**config.mk**
```make
export PLATFORM = ihp-sg13g2
export DESIGN_NAME = mem_port_arbiter_flat
export DESIGN_NICKNAME = d
export VERILOG_FILES = /design/src/rtl/mem_port_arbiter_pkg.sv /design/src/rtl/mem_port_arbiter_if.sv /design/src/rtl/mem_port_arbiter_pick.sv /design/src/rtl/mem_port_arbiter.sv /design/src/flat_wrapper.sv
export SDC_FILE = /design/constraint.sdc
export NUM_CORES = 1
export LEC_CHECK = 0
export BUFFER_PORTS_ARGS = -buffer_cell sg13g2_buf_2
export CELL_PAD_IN_SITES_DETAIL_PLACEMENT = 2
export CELL_PAD_IN_SITES_GLOBAL_PLACEMENT = 2
export CORE_UTILIZATION = 34
export DETAILED_ROUTE_END_ITERATION = 8
export PLACE_DENSITY = 0.91
export SKIP_CTS_REPAIR_TIMING = 1
export SYNTH_ARGS = -nofsm -noshare
export SYNTH_HDL_FRONTEND = slang
export SYNTH_HIERARCHICAL = 1
export SYNTH_SLANG_ARGS = --single-unit
```
**constraint.sdc**
```tcl
create_clock -name clk -period 2.86 [get_ports clk]
set_input_delay 0.286 -clock clk [delete_from_list [all_inputs] [get_ports clk]]
set_output_delay 0.286 -clock clk [all_outputs]
set_load 0.005 [all_outputs]
```
**src/rtl/mem_port_arbiter_pkg.sv**
```systemverilog
// mem_port_arbiter_pkg: shared state/grant encodings and constants for the memory port arbiter
package mem_port_arbiter_pkg;
    localparam logic [2:0] F3_WORD = 3'b010;
    typedef enum logic [1:0] {
        ARB_IDLE   = 2'd0,
        ARB_BUSY_I = 2'd1,
        ARB_BUSY_D = 2'd2,
        ARB_RESP   = 2'd3
    } arb_state_t;
    typedef enum logic [1:0] {
        PICK_NONE  = 2'd0,
        PICK_FETCH = 2'd1,
        PICK_DATA  = 2'd2
    } pick_t;
endpackage

```
**src/rtl/mem_port_arbiter_if.sv**
```systemverilog
// mem_port_arbiter_if: fetch, load/store and memory-side signals of the shared memory port
interface mem_port_arbiter_if #(
    parameter int ADDR_W = 32,
    parameter int DATA_W = 32
) ();
    logic              if_req;
    logic [ADDR_W-1:0] if_addr;
    logic              if_ready;
    logic [DATA_W-1:0] if_rdata;
    logic              d_req;
    logic              d_we;
    logic [ADDR_W-1:0] d_addr;
    logic [DATA_W-1:0] d_wdata;
    logic [2:0]        d_func3;
    logic              d_ready;
    logic [DATA_W-1:0] d_rdata;
    logic              mem_req;
    logic              mem_we;
    logic [ADDR_W-1:0] mem_addr;
    logic [DATA_W-1:0] mem_wdata;
    logic [2:0]        mem_func3;
    logic              mem_ready;
    logic [DATA_W-1:0] mem_rdata;
    logic              busy;
    modport slave (
        input  if_req, if_addr, d_req, d_we, d_addr, d_wdata, d_func3, mem_ready, mem_rdata,
        output if_ready, if_rdata, d_ready, d_rdata, mem_req, mem_we, mem_addr, mem_wdata,
               mem_func3, busy
    );
    modport master (
        output if_req, if_addr, d_req, d_we, d_addr, d_wdata, d_func3, mem_ready, mem_rdata,
        input  if_ready, if_rdata, d_ready, d_rdata, mem_req, mem_we, mem_addr, mem_wdata,
               mem_func3, busy
    );
endinterface

```
**src/rtl/mem_port_arbiter_pick.sv**
```systemverilog
// mem_arb_pick: data-priority winner select, overridden when fetch has been starved too long
module mem_arb_pick
    import mem_port_arbiter_pkg::*;
#(
    parameter int STARVE_LIMIT = 4,
    parameter int CNT_W        = $clog2(STARVE_LIMIT + 1)
) (
    input  logic             if_req,
    input  logic             d_req,
    input  logic [CNT_W-1:0] starve_cnt,
    output pick_t            pick
);
    localparam logic [CNT_W-1:0] LIMIT = CNT_W'(STARVE_LIMIT);
    logic starved;
    assign starved = if_req & (starve_cnt == LIMIT);
    assign pick    = (d_req & ~starved) ? PICK_DATA : (if_req ? PICK_FETCH : PICK_NONE);
endmodule

```
**src/rtl/mem_port_arbiter.sv**
```systemverilog
// mem_port_arbiter: shares one memory port between instruction fetch and load/store traffic
module mem_port_arbiter
    import mem_port_arbiter_pkg::*;
#(
    parameter int ADDR_W       = 32,
    parameter int DATA_W       = 32,
    parameter int STARVE_LIMIT = 4
) (
    input logic               clk,
    input logic               rst,
    mem_port_arbiter_if.slave bus
);
    localparam int CNT_W = $clog2(STARVE_LIMIT + 1);
    localparam logic [CNT_W-1:0] LIMIT = CNT_W'(STARVE_LIMIT);
    arb_state_t        state, state_nx;
    pick_t             pick;
    logic              resp_d, resp_d_nx;
    logic              we_q, we_nx;
    logic [CNT_W-1:0]  starve_cnt, starve_nx;
    logic [ADDR_W-1:0] addr_q, addr_nx;
    logic [DATA_W-1:0] wdata_q, wdata_nx;
    logic [2:0]        f3_q, f3_nx;
    logic [DATA_W-1:0] if_rdata_q, if_rdata_nx;
    logic [DATA_W-1:0] d_rdata_q, d_rdata_nx;
    logic              is_d;
    mem_arb_pick #(.STARVE_LIMIT(STARVE_LIMIT), .CNT_W(CNT_W)) u_pick (
        .if_req    (bus.if_req),
        .d_req     (bus.d_req),
        .starve_cnt(starve_cnt),
        .pick      (pick)
    );
    assign is_d = pick == PICK_DATA;
    always_comb begin
        state_nx    = state;
        resp_d_nx   = resp_d;
        we_nx       = we_q;
        starve_nx   = starve_cnt;
        addr_nx     = addr_q;
        wdata_nx    = wdata_q;
        f3_nx       = f3_q;
        if_rdata_nx = if_rdata_q;
        d_rdata_nx  = d_rdata_q;
        case (state)
            ARB_IDLE: if (pick != PICK_NONE) begin
                state_nx  = is_d ? ARB_BUSY_D : ARB_BUSY_I;
                resp_d_nx = is_d;
                we_nx     = is_d & bus.d_we;
                addr_nx   = is_d ? bus.d_addr : bus.if_addr;
                wdata_nx  = is_d ? bus.d_wdata : '0;
                f3_nx     = is_d ? bus.d_func3 : F3_WORD;
                // Saturating count of data wins while fetch waits; any other grant clears it
                starve_nx = (is_d & bus.if_req) ? starve_cnt + CNT_W'(starve_cnt != LIMIT) : '0;
            end
            ARB_BUSY_I, ARB_BUSY_D: if (bus.mem_ready) begin
                state_nx    = ARB_RESP;
                if_rdata_nx = state == ARB_BUSY_I ? bus.mem_rdata : if_rdata_q;
                d_rdata_nx  = state == ARB_BUSY_D ? bus.mem_rdata : d_rdata_q;
            end
            default: state_nx = ARB_IDLE;
        endcase
    end
    always_ff @(posedge clk) begin
        if (!rst) begin
            state      <= ARB_IDLE;
            resp_d     <= 1'b0;
            we_q       <= 1'b0;
            starve_cnt <= '0;
            addr_q     <= '0;
            wdata_q    <= '0;
            f3_q       <= '0;
            if_rdata_q <= '0;
            d_rdata_q  <= '0;
        end else begin
            state      <= state_nx;
            resp_d     <= resp_d_nx;
            we_q       <= we_nx;
            starve_cnt <= starve_nx;
            addr_q     <= addr_nx;
            wdata_q    <= wdata_nx;
            f3_q       <= f3_nx;
            if_rdata_q <= if_rdata_nx;
            d_rdata_q  <= d_rdata_nx;
        end
    end
    assign bus.mem_req   = (state == ARB_BUSY_I) | (state == ARB_BUSY_D);
    assign bus.mem_we    = (state == ARB_BUSY_D) & we_q;
    assign bus.mem_addr  = addr_q;
    assign bus.mem_wdata = wdata_q;
    assign bus.mem_func3 = f3_q;
    assign bus.if_ready  = (state == ARB_RESP) & ~resp_d;
    assign bus.d_ready   = (state == ARB_RESP) & resp_d;
    assign bus.if_rdata  = if_rdata_q;
    assign bus.d_rdata   = d_rdata_q;
    assign bus.busy      = state != ARB_IDLE;
endmodule

```
**src/flat_wrapper.sv**
```systemverilog
// flat-port wrapper written by rule: the top's interface ports become plain ports
module mem_port_arbiter_flat import mem_port_arbiter_pkg::*;
#(
    parameter int ADDR_W       = 32,
    parameter int DATA_W       = 32,
    parameter int STARVE_LIMIT = 4
)
  (clk, rst, bus_if_req, bus_if_addr, bus_d_req, bus_d_we, bus_d_addr, bus_d_wdata, bus_d_func3, bus_mem_ready, bus_mem_rdata, bus_if_ready, bus_if_rdata, bus_d_ready, bus_d_rdata, bus_mem_req, bus_mem_we, bus_mem_addr, bus_mem_wdata, bus_mem_func3, bus_busy);
  mem_port_arbiter_if #(.ADDR_W(ADDR_W), .DATA_W(DATA_W)) bus_i ();
  input logic clk;
  input logic rst;
  input wire logic [$bits(bus_i.if_req)-1:0] bus_if_req;
  input wire logic [$bits(bus_i.if_addr)-1:0] bus_if_addr;
  input wire logic [$bits(bus_i.d_req)-1:0] bus_d_req;
  input wire logic [$bits(bus_i.d_we)-1:0] bus_d_we;
  input wire logic [$bits(bus_i.d_addr)-1:0] bus_d_addr;
  input wire logic [$bits(bus_i.d_wdata)-1:0] bus_d_wdata;
  input wire logic [$bits(bus_i.d_func3)-1:0] bus_d_func3;
  input wire logic [$bits(bus_i.mem_ready)-1:0] bus_mem_ready;
  input wire logic [$bits(bus_i.mem_rdata)-1:0] bus_mem_rdata;
  output wire logic [$bits(bus_i.if_ready)-1:0] bus_if_ready;
  output wire logic [$bits(bus_i.if_rdata)-1:0] bus_if_rdata;
  output wire logic [$bits(bus_i.d_ready)-1:0] bus_d_ready;
  output wire logic [$bits(bus_i.d_rdata)-1:0] bus_d_rdata;
  output wire logic [$bits(bus_i.mem_req)-1:0] bus_mem_req;
  output wire logic [$bits(bus_i.mem_we)-1:0] bus_mem_we;
  output wire logic [$bits(bus_i.mem_addr)-1:0] bus_mem_addr;
  output wire logic [$bits(bus_i.mem_wdata)-1:0] bus_mem_wdata;
  output wire logic [$bits(bus_i.mem_func3)-1:0] bus_mem_func3;
  output wire logic [$bits(bus_i.busy)-1:0] bus_busy;
  assign bus_i.if_req = bus_if_req;
  assign bus_i.if_addr = bus_if_addr;
  assign bus_i.d_req = bus_d_req;
  assign bus_i.d_we = bus_d_we;
  assign bus_i.d_addr = bus_d_addr;
  assign bus_i.d_wdata = bus_d_wdata;
  assign bus_i.d_func3 = bus_d_func3;
  assign bus_i.mem_ready = bus_mem_ready;
  assign bus_i.mem_rdata = bus_mem_rdata;
  assign bus_if_ready = bus_i.if_ready;
  assign bus_if_rdata = bus_i.if_rdata;
  assign bus_d_ready = bus_i.d_ready;
  assign bus_d_rdata = bus_i.d_rdata;
  assign bus_mem_req = bus_i.mem_req;
  assign bus_mem_we = bus_i.mem_we;
  assign bus_mem_addr = bus_i.mem_addr;
  assign bus_mem_wdata = bus_i.mem_wdata;
  assign bus_mem_func3 = bus_i.mem_func3;
  assign bus_busy = bus_i.busy;
  mem_port_arbiter #(.ADDR_W(ADDR_W), .DATA_W(DATA_W), .STARVE_LIMIT(STARVE_LIMIT)) u_core (.clk(clk), .rst(rst), .bus(bus_i));
endmodule
```
==> flow_summary.yaml, run 1 <==
run_status:
  status: "complete, but fails checks"
  violations: "max-fanout violations"
logic_synthesis:
  yosysMostFrequentCell: "dfrbpq_1"
  ys_types: 25
  yosys_most_used_dff: "dfrbpq_1"
  ys_top_cells_by_count: "dfrbpq_1 (138), a21oi_1 (105), nand2_1 (64)"
  yosysWarnings: 5
  ys_seq_elements: 138
  yosysTopAreaCellShare: 0.602
  synthTopCellsByArea: "dfrbpq_1 (60%), a21oi_1 (8.5%), mux2_1 (5.2%)"
  synth-seq-area-share: 0.602
  synth_mux_area_frac: 0.0517
  synthXorXnorAreaFrac: 0.00129
  post_synth.cell_area_avg_um2: 18.7
  synth_compound_area_frac: 0.151
  synth_cells: 600
  synth-simple-area-share: 0.135
  synth.largest_area_cell: "dfrbpq_1"
  syn_area_um2: 11200
  synth_comb_area_leader: "compound AO/OA/AOI/OAI gates"
grt:
  first_global_vias: 6656
  grt_max_degree: 17
  antenna_found_initial: 0
  grt_pass1_wl_mm: 54.4
  grt_overflow: 0
  track_usage: 0.103
flow_run:
  maxCapViolCount: 0
drt:
  wl_per_cell_um: 33.6
  vias: 5923
  drc_errors: 0
  ant_nets: 0
  drt_wl_total_mm: 36.5
  drtIter0Drc: 213
  vias_per_cell: 5.45
  dr.pass1.iters: 4
sta:
  tns_ns: 0
  drv_fanout: 1
  finalClockSkew_ns: 0.00833
  setup_violations: 0
  fin_crit_ns: 1.79
  slew_headroom: 0.820
  slew_viol_final: 0
  tightest_slew_ns: 0.452
  rsz0062_at_grt: "false"
  hold_viol: 0
  finalCritPeriodShare: 0.626
  fmax_mhz: 559
setup_path:
  crit_path_start_kind: "register"
  arrival_ns: 1.50
  ff2ff_setup_slack_ns: 1.11
  path_max_fanout: 8
  r2r_start: "u_core/starve_cnt[2]$_SDFFE_PN0P_"
  reg2reg_depth: 10
  endpoint_kind: "output port"
  criticalPathCategory: "register to output port"
  reg2reg_to: "u_core/bus.mem_wdata[10]$_SDFFE_PN0P_"
  cp.required_ns: 2.57
cts:
  clkTransAtPathRegs_ns: 0.03
  worstSkewPairLatency_ns: 0.37
  htree_levels: 5
  clockBufferDepth: 3
  root_buffer: "buf_8"
  clock_sinks: 138
  cts_tree: "built"
  cts-buffers-inserted: 49
power:
  switchingPower_uw: 1070
  p_leak_uw: 1.08
  seqPwrFrac: 0.494
  p_per_area_nw_per_um2: 354
  intPower_uw: 4650
  p_clk_frac: 0.420
  total_power_uw: 5730
  p_sw_frac: 0.187
  comb_power_share: 0.087
  vdd_drop_max_uv: 7880
worst_hold_path:
  worstHoldStart: "bus_d_addr[4]"
  min_to: "u_core/bus.mem_addr[4]$_SDFFE_PN0P_"
  hold_path_class: "input pin to register"
  holdPathStages: 3
cells_and_area:
  nNetsFinal: 1215
  syn_to_final_growth_pct: 43.9
  multiInputGateArea_um2: 3810
  post-route-util: 0.502
  drive_gt1_frac: 0.299
  final_cells: 1086
  diodes: 0
  final-seq-area_um2: 6760
  fillers: 2084
floorplan:
  initial_core_util: 0.349
  io_pins: 273
  core_area_um2: 32200
  rows: 47
  die_h_um: 217
  die_x_um: 217
  dieArea_um2: 47000
  tap_cells: 0
place:
  gp_congestion: 0.593
  io_buffers: 272
  dp.cells: 1027
  dp_hpwl_mm: 27.7
-- power by group through the flow --
stage / sequential (uW) / clock (uW) / combinational [uW]
global route: 2840 / 2540 / 551
finish: 2830 / 2400 / 497
floorplan: 2830 / 0 / 262
global placement: 2840 / 0 / 467
detailed placement: 2850 / 0 / 484
CTS: 2830 / 2430 / 495
-- critical path, stage by stage, from the launching register on --
cell and delay, ns:
dfrbpq_1 0.23, nor2b_1 0.42, buf_1 0.27, and2_1 0.13
buf_2 0.09
-- cells by family after synthesis --
logic type	Yosys count
buffers and inverters	62
flip-flops	138
other	1
AND/OR/NAND/NOR	187
multiplexers	32
XOR/XNOR	1
AO/OA/AOI/OAI	179
-- cell type report --
type / count / area share
Sequential cell: 138 / 0.418
Multi-Input combinational cell: 399 / 0.236
Timing Repair Buffer: 345 / 0.186
Clock buffer: 49 / 0.0930
Tie cell: 138 / 0.0619
Clock inverter: 10 / 0.00337
Inverter: 7 / 0.00236
-- sequential cells by signal (all words and copies together), names as in the netlist --
signal	cells
u_core/we_q	1
u_core/bus.mem_addr	32
u_core/starve_cnt	3
u_core/bus.if_rdata	32
u_core/state	2
u_core/resp_d	1
u_core/bus.mem_func3	3
u_core/bus.mem_wdata	32
u_core/bus.d_rdata	32
-- stage by stage --
stage	worst slack (ns)	area (um2)	hold slack [ns]
6_report	1.07	16200	0.0874
5_1_grt	0.878	16200	0.0634
4_1_cts	0.986	16200	0.0610
3_5_place_dp	0.998	14600	0.292
3_3_place_gp	1.14	14600	0.286
2_1_floorplan	1.69	12200	0.280
-- layer usage --
layer   vias up  GRT usage  share of wire  wire, um
Metal1     3015          -              -         -
Metal3       40      0.156           0.43     15700
Metal4        0   0.000279         0.0046       168
Metal5        -          0              0         0
Metal2     2868      0.267           0.57     20700
-- cell usage in the layout, fill, tap and decap left out --
cell type  Yosys  layout
o21ai_1       37      37
or4_1          1       1
a21oi_1      105     105
inv_1          7      17
a22oi_1       36      36
nand2_1       64      64
buf_2         11     273
nand2b_1       3       3
nor2_1        40      40
a21o_1         1       1
tiehi          1     138
buf_16         0      16
nor2b_1        3       3
buf_8          8      33
and3_1         1       1
nor3_1         2       2
and2_1        34      34
nand3_1       34      34
dfrbpq_1     138     138
buf_1         26      72
nand2_2        1       1
or2_1          2       2
nor2_2         2       2
xor2_1         1       1
mux2_1        32      32
-- worst max-delay path by stage --
stage / startpoint / end / depth (start not counted)
3_3_place_gp: bus_if_req / u_core/bus.mem_wdata[9]$_SDFFE_PN0P_ / 11
6_report: u_core/state[1]$_SDFFE_PN0P_ / bus_mem_we / 4
3_5_place_dp: bus_if_req / u_core/bus.mem_wdata[7]$_SDFFE_PN0P_ / 11
2_1_floorplan: bus_if_req / u_core/bus.mem_wdata[21]$_SDFFE_PN0P_ / 9
5_1_grt: u_core/state[1]$_SDFFE_PN0P_ / bus_mem_we / 4
4_1_cts: u_core/state[1]$_SDFFE_PN0P_ / bus_mem_we / 4
(Power assumes the default switching activity.)
==> inputs of run 2 (changes only) <==
- ABC_AREA: default -> 1
- CORE_UTILIZATION: 34 -> 29
- PLACE_DENSITY: 0.91 -> 0.81
- clock period: 2.86 -> 1.6 ns (I/O delays scaled with it)
==> flow_summary.yaml, run 2 <==
run_status:
  status: "complete, but fails checks"
  violations: "max-fanout violations"
power:
  comb_power_share: 0.171
  p_sw_frac: 0.226
  p_clk_frac: 0.361
  p_leak_uw: 1.51
  p_per_area_nw_per_um2: 639
  vdd_drop_max_uv: 13400
  switchingPower_uw: 2710
  intPower_uw: 9260
  seqPwrFrac: 0.468
cells_and_area:
  nNetsFinal: 1391
  final_cells: 1262
  multiInputGateArea_um2: 4130
  drive_gt1_frac: 0.375
  final-seq-area_um2: 6760
  syn_to_final_growth_pct: 54.8
  fillers: 2617
  diodes: 0
  final_cell_mix: "buf_2 (286), dfrbpq_1 (138), tiehi (138)"
  layout_commonest_cell: "buf_2"
drt:
  wl_per_cell_um: 32.0
  vias: 6507
  dr.pass1.iters: 4
  drt_wl_total_mm: 40.3
  drtIter0Drc: 393
  drc_errors: 0
  ant_nets: 0
  vias_per_cell: 5.16
place:
  gp_congestion: 0.575
  dp_hpwl_mm: 28.1
  pre_cts_ws_ns: 0.154
  dp.cells: 1090
  io_buffers: 272
logic_synthesis:
  ys_top_cells_by_count: "dfrbpq_1 (138), o21ai_1 (98), a21oi_2 (90)"
  yosysWarnings: 5
  yosysMostFrequentCell: "dfrbpq_1"
  syn_area_um2: 12100
  synthTopCellsByArea: "dfrbpq_1 (56%), a21oi_2 (11%), o21ai_1 (7.3%)"
  synth-seq-area-share: 0.559
  yosys_most_used_dff: "dfrbpq_1"
  ys_types: 24
  synth_cells: 647
  yosysTopAreaCellShare: 0.559
  synth.largest_area_cell: "dfrbpq_1"
  ys_seq_elements: 138
  post_synth.cell_area_avg_um2: 18.7
worst_hold_path:
  hold_path_class: "input pin to register"
  holdPathStages: 3
cts:
  htree_levels: 5
  cts_tree: "built"
  worstSkewPairLatency_ns: 0.38
  cts-buffers-inserted: 49
  root_buffer: "buf_8"
  clkTransAtPathRegs_ns: 0.03
  clock_sinks: 138
  clockBufferDepth: 3
sta:
  hold_viol: 0
  fmax_mhz: 653
  fin_hold_ws_ns: 0.00688
  finalCritPeriodShare: 0.958
  layout_setup_ws_ns: 0.0679
  tightest_slew_ns: 0.299
  finalClockSkew_ns: 0.0163
  tns_ns: 0
  drv_fanout: 1
  fin_crit_ns: 1.53
  setup_violations: 0
  slew_headroom: 0.881
  slew_viol_final: 0
floorplan:
  die_x_um: 239
  rows: 53
  die_h_um: 239
  dieArea_um2: 57300
  initial_core_util: 0.296
  io_pins: 273
  tap_cells: 0
  core_area_um2: 40900
setup_path:
  crit_path_start_kind: "register"
  criticalPathCategory: "register to register"
  cp.depth: 10
  max_stage_delay_ns: 0.23
  endpoint_kind: "register"
  worst_path_dominant_cell_family: "buffers and inverters"
  cp.required_ns: 1.81
  arrival_ns: 1.74
  path_max_fanout: 8
  crit_buf_inv: 4
  crit_chain: "nand2_2 > inv_2 > nand2_2 > and2_1 > inv_2 > nor2_2 > buf_1 > buf_1 > nand2_1 > a21oi_1"
  reg2reg_depth: 10
  cpMaxStageDelayCell: "buf_1"
grt:
  track_usage: 0.0800
  first_global_vias: 6670
  antenna_found_initial: 0
  grt_overflow: 0
  grt_max_degree: 17
  grt_pass1_wl_mm: 51.6
flow_run:
  maxCapViolCount: 0
[run 2: cell types whose count changed in the layout (fill, tap and decap cells not counted), moves of 5 or more]
cell,change
dlygate4sd3_1,+113
mux2_1,-32
nand3_1,-32
a22oi_1,-36
nor2_1,-32
buf_1,-5
nand2_1,+21
a21oi_2,+90
nand2_2,+32
and2_1,-32
buf_2,+13
o21ai_1,+61
inv_1,+34
a21oi_1,-23
[run 2: stage by stage]
| stage | util | power [uW] | instance area (um2) |
|---|---|---|---|
| after global routing | 0.458 | 12500 | 18700 |
| after global placement | 0.375 | 7400 | 15300 |
| final | 0.458 | 12000 | 18700 |
| after CTS | 0.413 | 11800 | 16900 |
| after floorplan | - | 6790 | 13100 |
| after detailed placement | 0.375 | 7460 | 15300 |
[run 2: worst reg2reg max path, delay by kind of cell, from the launching register on]
kind / cells / stage delay (ns)
AOI/OAI and AO/OA: 1 / 0.17
DFF: 1 / 0.20
and+or+nand+nor: 5 / 0.49
buffers and inverters: 4 / 0.53
[run 2: worst paths after layout]
check | to | slack, ns | from
setup / recovery | u_core/bus.mem_addr[23]$_SDFFE_PN0P_ | 0.07 | u_core/starve_cnt[2]$_SDFFE_PN0P_
setup reg to reg | u_core/bus.mem_addr[23]$_SDFFE_PN0P_ | 0.07 | u_core/starve_cnt[2]$_SDFFE_PN0P_
hold reg to reg | u_core/bus.mem_func3[1]$_SDFFE_PN0P_ | 0.29 | u_core/bus.mem_func3[1]$_SDFFE_PN0P_
hold / removal | u_core/bus.mem_addr[25]$_SDFFE_PN0P_ | 0.007 | bus_d_addr[25]
[run 2: area by class of cell]
type / instances / share of cell area
repair buffers: 470 / 0.267
tie cells: 138 / 0.0535
flip-flops and latches: 138 / 0.361
clock inverters: 10 / 0.00291
clock buffers: 49 / 0.0803
multi-input cells: 411 / 0.220
inverters: 46 / 0.0146
[run 2: logic make-up after synthesis]
logic type | Yosys count | synth area share
and+or+nand+nor | 141 | 0.0985
other | 1 | 0.000600
DFF | 138 | 0.559
buffers and inverters | 97 | 0.0995
AOI/OAI and AO/OA | 270 | 0.243
[run 2: power groups by stage]
stage	Clock, uW	Combinational, uW	Sequential, uW
2_1_floorplan	0	1200	5590
3_3_place_gp	0	1790	5610
5_1_grt	4560	2260	5640
6_report	4320	2050	5600
3_5_place_dp	0	1830	5620
4_1_cts	4340	1850	5590
[run 2: routing by layer]
metal / part of all wire / track usage / vias to the layer above / wire [um]
Metal5: 0 / 0 / - / 0
Metal4: 0.021 / 0.000533 / 0 / 855
Metal3: 0.40 / 0.130 / 60 / 16300
Metal2: 0.58 / 0.196 / 3081 / 23200
Metal1: - / - / 3366 / -
